===== src/rtl/data_mem_arbiter_if.sv =====
// Shared types and the requester/memory bundle for the two-port data memory arbiter.
package data_mem_arbiter_pkg;
  typedef enum logic [2:0] {
    BYTE_S = 3'd0,
    HALF_S = 3'd1,
    WORD   = 3'd2,
    BYTE_U = 3'd4,
    HALF_U = 3'd5
  } data_size_e;
endpackage

interface data_mem_arbiter_if #(
  parameter int unsigned ADDR_WIDTH = 16
);
  import data_mem_arbiter_pkg::*;

  logic [1:0]                 req_valid;
  logic [1:0]                 req_we;
  logic [1:0][ADDR_WIDTH-1:0] req_addr;
  data_size_e [1:0]           req_unit;
  logic [1:0][31:0]           req_wdata;
  logic [1:0]                 req_ready;
  logic [1:0]                 req_err;
  logic [31:0]                rsp_rdata;

  logic [ADDR_WIDTH-1:0]      mem_addr;
  logic                       mem_re;
  logic                       mem_we;
  data_size_e                 mem_unit;
  logic [31:0]                mem_wdata;
  logic [31:0]                mem_rdata;

  logic                       busy;

  // Arbiter side: takes requests and memory read data, drives everything else
  modport slave (
    input  req_valid, req_we, req_addr, req_unit, req_wdata, mem_rdata,
    output req_ready, req_err, rsp_rdata,
    output mem_addr, mem_re, mem_we, mem_unit, mem_wdata, busy
  );

  // Environment side: requesters plus the memory itself
  modport master (
    output req_valid, req_we, req_addr, req_unit, req_wdata, mem_rdata,
    input  req_ready, req_err, rsp_rdata,
    input  mem_addr, mem_re, mem_we, mem_unit, mem_wdata, busy
  );
endinterface


===== src/rtl/data_mem_arbiter.sv =====
// Round-robin two-port arbiter and access sequencer for the single-ported data memory,
// with configurable wait states, misalignment rejection and store unit normalisation.
module data_mem_arbiter
  import data_mem_arbiter_pkg::*;
#(
  parameter int unsigned ADDR_WIDTH  = 16,
  parameter int unsigned WAIT_STATES = 0
) (
  input  logic              clk,
  input  logic              rst,
  data_mem_arbiter_if.slave bus
);

  localparam int unsigned CNT_W = 4;

  localparam logic [1:0] S_IDLE   = 2'd0;
  localparam logic [1:0] S_ACCESS = 2'd1;
  localparam logic [1:0] S_DONE   = 2'd2;

  logic [1:0]            state, state_d;
  logic                  grant, grant_d;
  logic                  last_grant, last_grant_d;
  logic [CNT_W-1:0]      cnt, cnt_d;
  logic [ADDR_WIDTH-1:0] lat_addr, lat_addr_d;
  logic                  lat_we, lat_we_d;
  data_size_e            lat_unit, lat_unit_d;
  logic [31:0]           lat_wdata, lat_wdata_d;

  logic [1:0]            ready_q, ready_d;
  logic [1:0]            err_q, err_d;
  logic [31:0]           rdata_q, rdata_d;
  logic [ADDR_WIDTH-1:0] addr_q, addr_d;
  logic                  re_q, re_d;
  logic                  we_q, we_d;
  data_size_e            unit_q, unit_d;
  logic [31:0]           wdata_q, wdata_d;
  logic                  busy_q, busy_d;

  logic                  sel;
  logic [ADDR_WIDTH-1:0] sel_addr;
  logic                  sel_we;
  data_size_e            sel_unit;
  logic [31:0]           sel_wdata;
  logic                  sel_mis;

  // Signed store units make no sense to the memory; collapse them to the unsigned form
  function automatic data_size_e norm_unit(input logic we, input data_size_e u);
    data_size_e r;
    r = u;
    if (we && (u == BYTE_S)) r = BYTE_U;
    if (we && (u == HALF_S)) r = HALF_U;
    return r;
  endfunction

  function automatic logic misaligned(input logic [1:0] a, input data_size_e u);
    logic r;
    case (u)
      HALF_S, HALF_U: r = a[0];
      WORD:           r = (a != 2'b00);
      default:        r = 1'b0;
    endcase
    return r;
  endfunction

  // Pick the port to grant: a lone requester wins, a tie goes opposite the last grant
  always_comb begin : req_select
    sel = 1'b0;
    case (bus.req_valid)
      2'b10:   sel = 1'b1;
      2'b11:   sel = ~last_grant;
      default: sel = 1'b0;
    endcase
    sel_addr  = bus.req_addr[sel];
    sel_we    = bus.req_we[sel];
    sel_unit  = norm_unit(sel_we, bus.req_unit[sel]);
    sel_wdata = bus.req_wdata[sel];
    sel_mis   = misaligned(sel_addr[1:0], sel_unit);
  end

  // Next state; registered outputs are precomputed for the state being entered
  always_comb begin : fsm_next
    state_d      = state;
    grant_d      = grant;
    last_grant_d = last_grant;
    cnt_d        = cnt;
    lat_addr_d   = lat_addr;
    lat_we_d     = lat_we;
    lat_unit_d   = lat_unit;
    lat_wdata_d  = lat_wdata;
    ready_d      = 2'b00;
    err_d        = 2'b00;
    rdata_d      = rdata_q;
    addr_d       = '0;
    re_d         = 1'b0;
    we_d         = 1'b0;
    unit_d       = BYTE_S;
    wdata_d      = 32'h0;

    case (state)
      S_IDLE: begin
        if (|bus.req_valid) begin
          grant_d      = sel;
          last_grant_d = sel;
          lat_addr_d   = sel_addr;
          lat_we_d     = sel_we;
          lat_unit_d   = sel_unit;
          lat_wdata_d  = sel_wdata;
          cnt_d        = CNT_W'(WAIT_STATES);
          if (sel_mis) begin
            state_d      = S_DONE;
            ready_d[sel] = 1'b1;
            err_d[sel]   = 1'b1;
            rdata_d      = 32'h0;
          end else begin
            state_d = S_ACCESS;
            addr_d  = sel_addr;
            unit_d  = sel_unit;
            re_d    = ~sel_we;
            we_d    = sel_we && (WAIT_STATES == 32'd0);
            wdata_d = sel_we ? sel_wdata : 32'h0;
          end
        end
      end

      S_ACCESS: begin
        if (cnt == '0) begin
          state_d        = S_DONE;
          ready_d[grant] = 1'b1;
          rdata_d        = lat_we ? 32'h0 : bus.mem_rdata;
        end else begin
          // Still accessing next cycle; the write strobe lands only on the last one
          cnt_d   = cnt - CNT_W'(1);
          addr_d  = lat_addr;
          unit_d  = lat_unit;
          re_d    = ~lat_we;
          we_d    = lat_we && (cnt == CNT_W'(1));
          wdata_d = lat_we ? lat_wdata : 32'h0;
        end
      end

      S_DONE:  state_d = S_IDLE;
      default: state_d = S_IDLE;
    endcase

    busy_d = (state_d != S_IDLE);
  end

  always_ff @(posedge clk or posedge rst) begin : state_reg
    if (rst) begin
      state      <= S_IDLE;
      grant      <= 1'b0;
      last_grant <= 1'b1;
      cnt        <= '0;
      lat_addr   <= '0;
      lat_we     <= 1'b0;
      lat_unit   <= BYTE_S;
      lat_wdata  <= 32'h0;
      ready_q    <= 2'b00;
      err_q      <= 2'b00;
      rdata_q    <= 32'h0;
      addr_q     <= '0;
      re_q       <= 1'b0;
      we_q       <= 1'b0;
      unit_q     <= BYTE_S;
      wdata_q    <= 32'h0;
      busy_q     <= 1'b0;
    end else begin
      state      <= state_d;
      grant      <= grant_d;
      last_grant <= last_grant_d;
      cnt        <= cnt_d;
      lat_addr   <= lat_addr_d;
      lat_we     <= lat_we_d;
      lat_unit   <= lat_unit_d;
      lat_wdata  <= lat_wdata_d;
      ready_q    <= ready_d;
      err_q      <= err_d;
      rdata_q    <= rdata_d;
      addr_q     <= addr_d;
      re_q       <= re_d;
      we_q       <= we_d;
      unit_q     <= unit_d;
      wdata_q    <= wdata_d;
      busy_q     <= busy_d;
    end
  end

  assign bus.req_ready = ready_q;
  assign bus.req_err   = err_q;
  assign bus.rsp_rdata = rdata_q;
  assign bus.mem_addr  = addr_q;
  assign bus.mem_re    = re_q;
  assign bus.mem_we    = we_q;
  assign bus.mem_unit  = unit_q;
  assign bus.mem_wdata = wdata_q;
  assign bus.busy      = busy_q;

endmodule


===== src/flat_wrapper.sv =====
// flat-port wrapper written by rule: the top's interface ports become plain ports
module data_mem_arbiter_flat import data_mem_arbiter_pkg::*;
#(
  parameter int unsigned ADDR_WIDTH  = 16,
  parameter int unsigned WAIT_STATES = 0
)
  (clk, rst, bus_req_valid, bus_req_we, bus_req_addr, bus_req_unit, bus_req_wdata, bus_mem_rdata, bus_req_ready, bus_req_err, bus_rsp_rdata, bus_mem_addr, bus_mem_re, bus_mem_we, bus_mem_unit, bus_mem_wdata, bus_busy);
  data_mem_arbiter_if #(.ADDR_WIDTH(ADDR_WIDTH)) bus_i ();
  input  logic clk;
  input  logic rst;
  input wire logic [$bits(bus_i.req_valid)-1:0] bus_req_valid;
  input wire logic [$bits(bus_i.req_we)-1:0] bus_req_we;
  input wire logic [$bits(bus_i.req_addr)-1:0] bus_req_addr;
  input wire logic [$bits(bus_i.req_unit)-1:0] bus_req_unit;
  input wire logic [$bits(bus_i.req_wdata)-1:0] bus_req_wdata;
  input wire logic [$bits(bus_i.mem_rdata)-1:0] bus_mem_rdata;
  output wire logic [$bits(bus_i.req_ready)-1:0] bus_req_ready;
  output wire logic [$bits(bus_i.req_err)-1:0] bus_req_err;
  output wire logic [$bits(bus_i.rsp_rdata)-1:0] bus_rsp_rdata;
  output wire logic [$bits(bus_i.mem_addr)-1:0] bus_mem_addr;
  output wire logic [$bits(bus_i.mem_re)-1:0] bus_mem_re;
  output wire logic [$bits(bus_i.mem_we)-1:0] bus_mem_we;
  output wire logic [$bits(bus_i.mem_unit)-1:0] bus_mem_unit;
  output wire logic [$bits(bus_i.mem_wdata)-1:0] bus_mem_wdata;
  output wire logic [$bits(bus_i.busy)-1:0] bus_busy;
  assign bus_i.req_valid = bus_req_valid;
  assign bus_i.req_we = bus_req_we;
  assign bus_i.req_addr = bus_req_addr;
  assign bus_i.req_unit = bus_req_unit;
  assign bus_i.req_wdata = bus_req_wdata;
  assign bus_i.mem_rdata = bus_mem_rdata;
  assign bus_req_ready = bus_i.req_ready;
  assign bus_req_err = bus_i.req_err;
  assign bus_rsp_rdata = bus_i.rsp_rdata;
  assign bus_mem_addr = bus_i.mem_addr;
  assign bus_mem_re = bus_i.mem_re;
  assign bus_mem_we = bus_i.mem_we;
  assign bus_mem_unit = bus_i.mem_unit;
  assign bus_mem_wdata = bus_i.mem_wdata;
  assign bus_busy = bus_i.busy;
  data_mem_arbiter #(.ADDR_WIDTH(ADDR_WIDTH), .WAIT_STATES(WAIT_STATES)) u_core (.clk(clk), .rst(rst), .bus(bus_i));
endmodule

===== config.mk =====
export PLATFORM = asap7
export DESIGN_NAME = data_mem_arbiter_flat
export DESIGN_NICKNAME = d
export VERILOG_FILES = /design/src/rtl/data_mem_arbiter_if.sv /design/src/rtl/data_mem_arbiter.sv /design/src/flat_wrapper.sv
export SDC_FILE = /design/constraint.sdc
export NUM_CORES = 1
export LEC_CHECK = 0
export ABC_AREA = 1
export BUFFER_PORTS_ARGS = -buffer_cell BUFx4_ASAP7_75t_R
export CAP_MARGIN = 40
export CORE_MARGIN = 3
export CORE_UTILIZATION = 49
export CORNER = BC
export CTS_CLUSTER_DIAMETER = 15
export CTS_CLUSTER_SIZE = 12
export DETAILED_ROUTE_END_ITERATION = 7
export GPL_ROUTABILITY_DRIVEN = 0
export PLACE_DENSITY = 0.76
export SYNTH_ARGS = -nofsm -noshare
export SYNTH_HDL_FRONTEND = slang
export SYNTH_SLANG_ARGS = --single-unit

===== constraint.sdc =====
# times in ps, capacitances in fF
create_clock -name clk -period 392 [get_ports clk]
set_clock_uncertainty 5 [all_clocks]
set_input_delay 39.2 -clock clk [delete_from_list [all_inputs] [get_ports clk]]
set_output_delay 39.2 -clock clk [all_outputs]
set_load 5 [all_outputs]

# After elaboration in Yosys (flattened, before gate mapping)

Index checks and enable logic that the tools add are counted.

Add/sub/neg operators: 1
Order comparisons: 4
Equality and inequality tests: 12
Mux-type cells: 55
Bitwise gates (word level): 3
Reduce and logical (&&, ||, !) cells: 16

Operators by type and width:

| operator            | count |
|---|---|
| $mux 32             | 11 |
| $pmux 32 s2         | 2 |
| $mux 16             | 5 |
| $pmux 16 s2         | 1 |
| $mux 3              | 7 |
| $mux 2              | 7 |
| $mux 1              | 10 |
| $mux 4              | 2 |
| $pmux 1 s2          | 4 |
| $pmux 2 s2          | 2 |
| $pmux 4 s2          | 1 |
| $eq 3x1->1 const B  | 2 |
| $ne 2x1->1 const B  | 3 |
| $pmux 3 s2          | 1 |
| $reduce_bool 2->1   | 3 |
| $logic_and 1x1->1   | 5 |
| $eq 2x2->1 const B  | 2 |
| $eq 4x1->1 const B  | 1 |
| $logic_not 4->1     | 1 |
| $lt 1x2->1 const B  | 2 |
| $reduce_and 4->1    | 1 |
| $reduce_or 2->1     | 2 |
| $sub 4x1->4 const B | 1 |
| $eq 3x2->1 const B  | 1 |
| 10 further kinds    | 14 |

Flip-flop bits (word level): 150
Input port bits: 140
Output and inout port bits: 90
Logic and storage cells: 108

# Longest topological paths before layout

Gate-level depths: netlist of the first run.

Depth after elaboration: 15
Depth in mapped cells: 11
Mapped depth without buffers: 10

# Worst setup path after synthesis of the first run

No wires, ideal clock.

Kind: reg2reg
Start point: reg u_core.last_grant
End point: reg u_core.rdata_q[10] (netlist: u_core.bus.rsp_rdata[10])
Library setup time: 14.9 ps
Arrival: 206.4 ps
Data required time: 372.1 ps
Setup slack: 165.7 ps
Cell stages (with the launch flop): 12
Path buffers: 2
Clock period less this slack: 226.3 ps
Cell sequence: DFFASRHQNx1 -> INVx1 -> AOI21x1 -> BUFx6f -> NAND2x2 -> NAND2x2 -> OAI21x1 -> OAI21x1 -> OAI21x1 -> BUFx6f -> NAND2x1 -> NAND2x1

Longest elaborated chain between the ends: 13
Elaborated cells on any way between the ends: 22
Those cells by class: 5 x eq/ne; 10 x mux; 1 x bitwise; 6 x reduce/logical

Ends and longest elaborated chain:

| element                                    | RTL line                | source |
|---|---|---|
| start: declaration                         | data_mem_arbiter.sv:22  | `logic last_grant, last_grant_d;` |
| start signal: assignment                   | data_mem_arbiter.sv:170 | `last_grant <= last_grant_d;` |
| $not 1->1 *                                | data_mem_arbiter.sv:70  | `2'b11: sel = ~last_grant;` |
| $pmux 1 s2 *                               | data_mem_arbiter.sv:68  | `case (bus.req_valid)` |
| $mux 3 (implied by the code) (2 in series) | data_mem_arbiter.sv:75  | `sel_unit = norm_unit(sel_we, bus.req_unit[sel]);` |
| $logic_not 3->1                            | data_mem_arbiter.sv:50  | `if (we && (u == BYTE_S)) r = BYTE_U;` |
| $logic_and 1x1->1                          | data_mem_arbiter.sv:50  |  |
| $mux 3                                     | data_mem_arbiter.sv:50  |  |
| $mux 3                                     | data_mem_arbiter.sv:51  | `if (we && (u == HALF_S)) r = HALF_U;` |
| $eq 3x1->1 or $eq 3x3->1 (tied branches)   | data_mem_arbiter.sv:57  | `case (u)` |
| $reduce_or 2->1                            | data_mem_arbiter.sv:57  |  |
| $pmux 1 s2 *                               | data_mem_arbiter.sv:57  |  |
| $ne 2x1->1 (no line) *                     | n/a                     |  |
| $reduce_and 4->1 (no line) *               | n/a                     |  |
| end signal: assignment                     | data_mem_arbiter.sv:178 | `rdata_q <= rdata_d;` |
| end: declaration                           | data_mem_arbiter.sv:31  | `logic [31:0] rdata_q, rdata_d;` |

Mark *: on every way between the ends. The rest lies on a longest branch, timed or not. The select of a mux whose other input is x is not followed.
A chain may end at the register's enable or synchronous reset.

# Worst setup path in the final report of the first run

Start point: reg u_core.last_grant
End point: reg u_core.rdata_q[3] (netlist: u_core.bus.rsp_rdata[3])

Same word-level chain as after synthesis.

==> results of run 1 <==
-- layer usage --
| layer | share of wire | GRT usage | up-vias | wire length (um) |
|---|---|---|---|---|
| M1 | - | - | 3263 | - |
| M2 | 0.33 | 0.148 | 4489 | 945 |
| M3 | 0.42 | 0.132 | 500 | 1230 |
| M4 | 0.15 | 0.0582 | 154 | 441 |
| M5 | 0.094 | 0.0454 | 0 | 273 |
| M6 | 0 | 0 | 0 | 0 |
| M7 | 0 | 0 | - | 0 |
-- metrics by stage --
step	setup WS, ps	hold slack [ps]	total power [mW]	instance area, sq um
floorplan	150	31.8	2.08	121
global placement	72.5	32.3	2.46	145
detailed placement	69.3	32.6	2.47	146
CTS	86.0	0.0127	3.03	155
global route	71.4	0.0108	3.11	156
finish	84.1	2.26	3.00	156
-- worst register-to-register path, stage by stage (launching register included) --
cell         delay (ps)
DFFASRHQNx1          45
OAI21x1              56
NAND2x1              19
NAND2x1              26
NAND2x1              13
INVx1                10
OAI21x1              14
OAI21x1              41
BUFx3                41
NAND2x1              12
NAND2x1              11
-- cell families (layout without fill, tap and decap cells) --
group / after synthesis / after routing / share of synthesized area
and+or+nand+nor: 310 / 310 / 0.240
AOI/OAI and AO/OA: 172 / 172 / 0.170
other: 1 / 150 / 0.000383
DFF: 150 / 150 / 0.498
buffers and inverters: 197 / 496 / 0.0919
-- layout make-up --
class                   count  area share
clock buffers              20      0.0251
clock inverters            11     0.00944
inverters                 149      0.0422
multi-input cells         482       0.300
flip-flops and latches    150       0.365
well taps                 110      0.0206
tie cells                 150      0.0421
repair buffers            316       0.197
-- where the power goes --
group / total (mW) / switching [mW] / internal (mW)
combinational: 1.52 / 0.928 / 0.595
sequential: 0.936 / 0.0910 / 0.845
clock: 0.542 / 0.244 / 0.298
total: 3.00 / 1.26 / 1.74
-- cell usage after synthesis --
master       instances
NAND2x2              2
DFFASRHQNx1        150
BUFx2               37
OR5x1                2
TIEHIx1              1
BUFx6f               5
AND3x1              37
AO32x1               1
OA21x2               3
OAI21x1             37
BUFx3                6
NAND2x1            165
INVx2                1
AO21x1              44
INVx1              148
NAND3x1              1
NOR2x1              41
AOI21x1             66
OAI22x1             21
AND2x2              62
-- worst paths after layout --
kind / start / to / depth (start not counted)
max in group asynchronous: rst / u_core.lat_wdata[1] / 5
max reg2reg: u_core.last_grant / u_core.bus.rsp_rdata[3] / 10
min in group asynchronous: rst / u_core.bus.mem_wdata[25] / 3
min reg2reg: u_core.lat_addr[13] / u_core.bus.mem_addr[13] / 1
min: bus_req_addr[6] / u_core.bus.mem_addr[6] / 4
max: u_core.last_grant / u_core.bus.rsp_rdata[3] / 10
-- repair_timing --
action,4_1_cts,5_1_grt
hold buffers,49,17
endpoints found under the setup margin,0,0
endpoints found under the hold margin,91,17
setup buffers,0,0
==> flow_metrics.tcl, run 1 <==
set metrics [dict create \
    startpoint_type "flip-flop" \
    setup_violations 0 \
    cts_resized 0 \
    antenna_cells 0 \
    fin_crit_sh 0.785 \
    cp-end-kind "flip-flop" \
    tns_ps 0 \
    slowest_delay_ps 56 \
    io_buffers 229 \
    ys_ff_latch 150 \
    fp.dieW_um 21.3 \
    min_path_type "in2reg" \
    instances_no_fill 1388 \
    synth_area_leaders "DFFASRHQNx1 (50%), NAND2x1 (13%), AOI21x1 (6.7%)" \
    num_rows 55 \
    register_area_sq_um 56.9 \
    fmax_mhz 3250 \
    multi_input_area_sq_um 46.7 \
    synth_top_area_frac 0.498 \
    first_pass_iters 4 \
    area_delta_synth_final_pct 36.7 \
    hold_violations 0 \
    rsz0062_at_grt "false" \
    num_vias 8406 \
    drive_gt1_frac 0.326 \
    cts-htree-levels 4 \
    final_cell_mix "BUFx4 (230), NAND2x1 (165), DFFASRHQNx1 (150), TIEHIx1 (150), INVx1 (146)" \
    root_buffer "BUFx4" \
    insertion_delay_ps 64 \
    io-pin-count 230 \
    fin_util 0.690 \
    max_cap_violations 0 \
    peakVddDrop_mv 6.71 \
    required_ps 433 \
    cpMostUsedCell "NAND2x1" \
    core-area_sq_um 226 \
    ys_types 20 \
    fin_nets 1406 \
    cts_sinks 150 \
    power_density_nw_per_um2 19200 \
    critPathTopFamily "compound AO/OA/AOI/OAI gates" \
    drt_wl_total_mm 2.89 \
    relSlewSlack 0.597 \
    die_h_um 21.3 \
    syn_avg_cell_area_sq_um 0.137 \
    cts_tree "done" \
    dp_cells 1291 \
    crit_chain "OAI21x1 -> NAND2x1 -> NAND2x1 -> NAND2x1 -> INVx1 -> OAI21x1 -> OAI21x1 -> BUFx3 -> NAND2x1 -> NAND2x1" \
    grt_pass1_wl_mm 4.37 \
    reg2reg_slack_ps 84 \
    drtIter0Drc 154 \
    grt_util_all_layers 0.0769 \
    timing.final.max_slew_violations 0 \
    dpl.hpwl_mm 2.28 \
    final_antenna_net_count 0 \
    grt_pass1_vias 7836 \
    critPathBufInv 2 \
    crit_type "reg2reg" \
    fin_crit_ps 308 \
    worstPathArrival_ps 349 \
    ys_seq_area_frac 0.498 \
    synth_warnings 1 \
    wire_per_inst_um 2.08 \
    start_util 0.505 \
    synth_top_area_cell "DFFASRHQNx1" \
    cts.path.max_buffers 2 \
    worst_path_max_delay_cell "OAI21x1" \
    nFillCells 1233 \
    mostFrequentLayoutCell "BUFx4" \
    syn-instance-count 830 \
    grt_max_degree 55 \
    tightest_slew_ps 129 \
    outcome "complete, no violations" \
    synth.cell_area_sq_um 114 \
    viasPerCell 6.06 \
    cts-buffers-inserted 17 \
    p_leak_nw 78.7 \
    path_max_fanout 19 \
    die_area_sq_um 452 \
    overflow 0 \
    clk_pin_slew_ps 14 \
    drc 0 \
]
(Power assumes the default switching activity.)
==> run 2, diff against run 1 <==
--- a/config.mk
+++ b/config.mk
@@ -5,17 +5,17 @@
 export SDC_FILE = /design/constraint.sdc
 export NUM_CORES = 1
 export LEC_CHECK = 0
-export ABC_AREA = 1
+export ABC_AREA = 0
 export BUFFER_PORTS_ARGS = -buffer_cell BUFx4_ASAP7_75t_R
 export CAP_MARGIN = 40
 export CORE_MARGIN = 3
-export CORE_UTILIZATION = 49
+export CORE_UTILIZATION = 54
 export CORNER = BC
 export CTS_CLUSTER_DIAMETER = 15
 export CTS_CLUSTER_SIZE = 12
 export DETAILED_ROUTE_END_ITERATION = 7
 export GPL_ROUTABILITY_DRIVEN = 0
-export PLACE_DENSITY = 0.76
+export PLACE_DENSITY = 0.8
 export SYNTH_ARGS = -nofsm -noshare
 export SYNTH_HDL_FRONTEND = slang
 export SYNTH_SLANG_ARGS = --single-unit
==> constraint.sdc (replaced) <==
# times in ps, capacitances in fF
create_clock -name clk -period 306 [get_ports clk]
set_clock_uncertainty 5 [all_clocks]
set_input_delay 30.6 -clock clk [delete_from_list [all_inputs] [get_ports clk]]
set_output_delay 30.6 -clock clk [all_outputs]
set_load 5 [all_outputs]
==> run 2 against run 1 <==
  * Non-clock buffer count is 16 higher
  * Clock-buffer cell count is 2 higher
  * Core utilization is 8.5 points higher
  * Die area is 9.8% lower
  * First-iteration DRC count is 120% higher
  * Critical path depth is 5 lower
  * Sequential power is 41% higher
  * Setup slack worse by 62 ps
  * Combinational power is 36% higher
  * Fmax is 8.6% higher
  * Sequential share of layout area is 1.2 points higher
  * Final area is 3.3% lower
==> flow_metrics.tcl, run 2 <==
set metrics [dict create \
    internal_power_mw 2.55 \
    syn_avg_cell_area_sq_um 0.141 \
    num_vias 8846 \
    path_max_fanout 32 \
    ys_seq_area_frac 0.523 \
    cts-htree-levels 4 \
    cts_resized 0 \
    reg2reg_slack_ps 22 \
    sequentialPowerShare 0.321 \
    ys_ff_latch 150 \
    worst_path_max_delay_cell "DFFASRHQNx1" \
    viasPerCell 6.65 \
    wire_per_inst_um 2.25 \
    fmax_mhz 3530 \
    synth_warnings 1 \
    die_area_sq_um 408 \
    startpoint_type "flip-flop" \
    p_comb_frac 0.502 \
    register_area_sq_um 56.9 \
    clk_pin_slew_ps 13 \
    antenna_cells 0 \
    required_ps 355 \
    setup_violations 0 \
    tightest_slew_ps 169 \
    min_path_cells 4 \
    cts.path.max_buffers 2 \
    io-pin-count 230 \
    outcome "complete, no violations" \
    synthArstFlopShare 1.00 \
    grt_max_degree 52 \
    hold_start "bus_mem_rdata[15]" \
    grt_pass1_wl_mm 4.47 \
    timing.final.max_slew_violations 0 \
    drc 0 \
    grt_pass1_vias 8151 \
    critPathTopFamily "compound AO/OA/AOI/OAI gates" \
    area_delta_synth_final_pct 38.6 \
    finalHoldWorstSlack_ps 3.58 \
    fp.dieW_um 20.2 \
    num_rows 51 \
    ys_types 24 \
    relSlewSlack 0.470 \
    min_path_type "in2reg" \
    final_cell_mix "BUFx4 (230), INVx1 (155), DFFASRHQNx1 (150), TIEHIx1 (150), BUFx2 (87)" \
    synth_ff_type "DFFASRHQNx1" \
    cts_tree "done" \
    synth_area_leaders "DFFASRHQNx1 (52%), AND2x2 (6.8%), INVx1 (6.3%)" \
    dp_slack_ps 36.8 \
    drt_wl_total_mm 2.99 \
    top_layer "M5" \
    first_pass_iters 4 \
    fin_crit_sh 0.927 \
    mostFrequentLayoutCell "BUFx4" \
    root_buffer "BUFx4" \
    rr_worst_depth 5 \
    synth_commonest_cells "INVx1 (156), DFFASRHQNx1 (150), AND2x2 (84)" \
    syn-instance-count 771 \
    core-area_sq_um 195 \
    grt_util_all_layers 0.0863 \
    synth_top_area_frac 0.523 \
    wl_m3_mm 1.37 \
    io_buffers 229 \
    start_util 0.559 \
    regToRegStartpoint "u_core.last_grant" \
    nFillCells 947 \
    crit_type "reg2reg" \
    cp-end-kind "flip-flop" \
    multi_input_area_sq_um 40.6 \
    fin_util 0.774 \
    insertion_delay_ps 64 \
    die_h_um 20.2 \
    synth_top_area_cell "DFFASRHQNx1" \
    final_antenna_net_count 0 \
    hold_violations 0 \
    peakVddDrop_mv 8.99 \
    worst_slack_ps 22.4 \
    max_cap_violations 0 \
    synth.cell_area_sq_um 109 \
    critPathBufInv 0 \
    p_switching_mw 1.57 \
    yosysMostFrequentCell "INVx1" \
    power_frac_clock 0.178 \
    fin_nets 1355 \
    crit_chain "OAI21x1 -> AOI21x1 -> OR3x1 -> OA211x2 -> AO32x1" \
    rsz0062_at_grt "false" \
    overflow 0 \
    power_density_nw_per_um2 27400 \
    min_to "u_core.bus.rsp_rdata[15]" \
    dr_wl_m4_um 508 \
    p_leak_nw 76.5 \
    fin_crit_ps 284 \
    cts-buffers-inserted 17 \
    wl_m2_um 877 \
    drtIter0Drc 342 \
    r2r_end "u_core.bus.mem_wdata[5]" \
    cp.depth 5 \
    cts_sinks 150 \
    drive_gt1_frac 0.420 \
    tns_ps 0 \
    worstPathArrival_ps 333 \
    slowest_delay_ps 59 \
    sw_frac_of_total 0.381 \
    dpl.hpwl_mm 2.20 \
]
## run 2: changes by cell type in the layout (fill, tap and decap cells not counted), moves of 34 or more
| cell | delta |
|---|---|
| AOI21x1 | -62 |
| OA21x2 | +54 |
| AO32x1 | +56 |
| OAI21x1 | -34 |
| NAND2x1 | -108 |
| NOR2x1 | -40 |
## run 2: worst max path at each step
stage	start	end	slack (ps)
CTS	u_core.last_grant	u_core.bus.mem_wdata[16]	34
finish	u_core.last_grant	u_core.bus.mem_wdata[5]	22
floorplan	rst	u_core.last_grant	73
global placement	bus_req_valid[0]	u_core.bus.mem_wdata[10]	42
detailed placement	bus_req_valid[0]	u_core.bus.mem_wdata[13]	37
global route	u_core.last_grant	u_core.bus.mem_wdata[7]	21
## run 2: cell families (layout without fill, tap and decap cells)
logic type / after synthesis / in the layout / share of synthesized area
AO/OA/AOI/OAI: 219 / 219 / 0.221
flip-flops: 150 / 150 / 0.523
AND/OR/NAND/NOR: 188 / 188 / 0.152
buffers and inverters: 213 / 521 / 0.104
other: 1 / 150 / 0.000402
## run 2: worst min-delay path, cell delays in order
cell and delay [ps]:
BUFx2 10, BUFx4 17, AND3x1 10, AO221x1 14
## run 2: timing repair
action / CTS / global route
hold buffers: 81 / 6
setup buffers: 0 / 0
endpoints found under the hold margin: 162 / 8
## run 2: area by class of cell
type	instances	share of cell area
repair buffers	332	0.208
inverters	157	0.0458
clock buffers	22	0.0289
flip-flops and latches	150	0.377
well taps	102	0.0197
clock inverters	10	0.00793
tie cells	150	0.0435
multi-input cells	407	0.269
## run 2: power by group through the flow
stage / combinational, mW / clock, mW / sequential [mW]
after floorplan: 1.57 / 0 / 1.32
after global placement: 2.03 / 0 / 1.34
after detailed placement: 2.05 / 0 / 1.34
after CTS: 2.08 / 0.736 / 1.32
after global routing: 2.16 / 0.758 / 1.34
final: 2.07 / 0.733 / 1.32
## run 2: per-stage QoR
stage	power [mW]	cells	cell area, sq um
detailed placement	3.38	1211	139
global placement	3.36	1211	139
CTS	4.14	1324	150
finish	4.13	1330	151
floorplan	2.90	920	115
global route	4.25	1330	151
## run 2: layer usage
| layer | vias up | track usage |
|---|---|---|
| M7 | - | 0 |
| M6 | 0 | 0 |
| M5 | 0 | 0.0438 |
| M4 | 139 | 0.0575 |
| M3 | 735 | 0.162 |
| M2 | 4666 | 0.164 |
| M1 | 3306 | - |
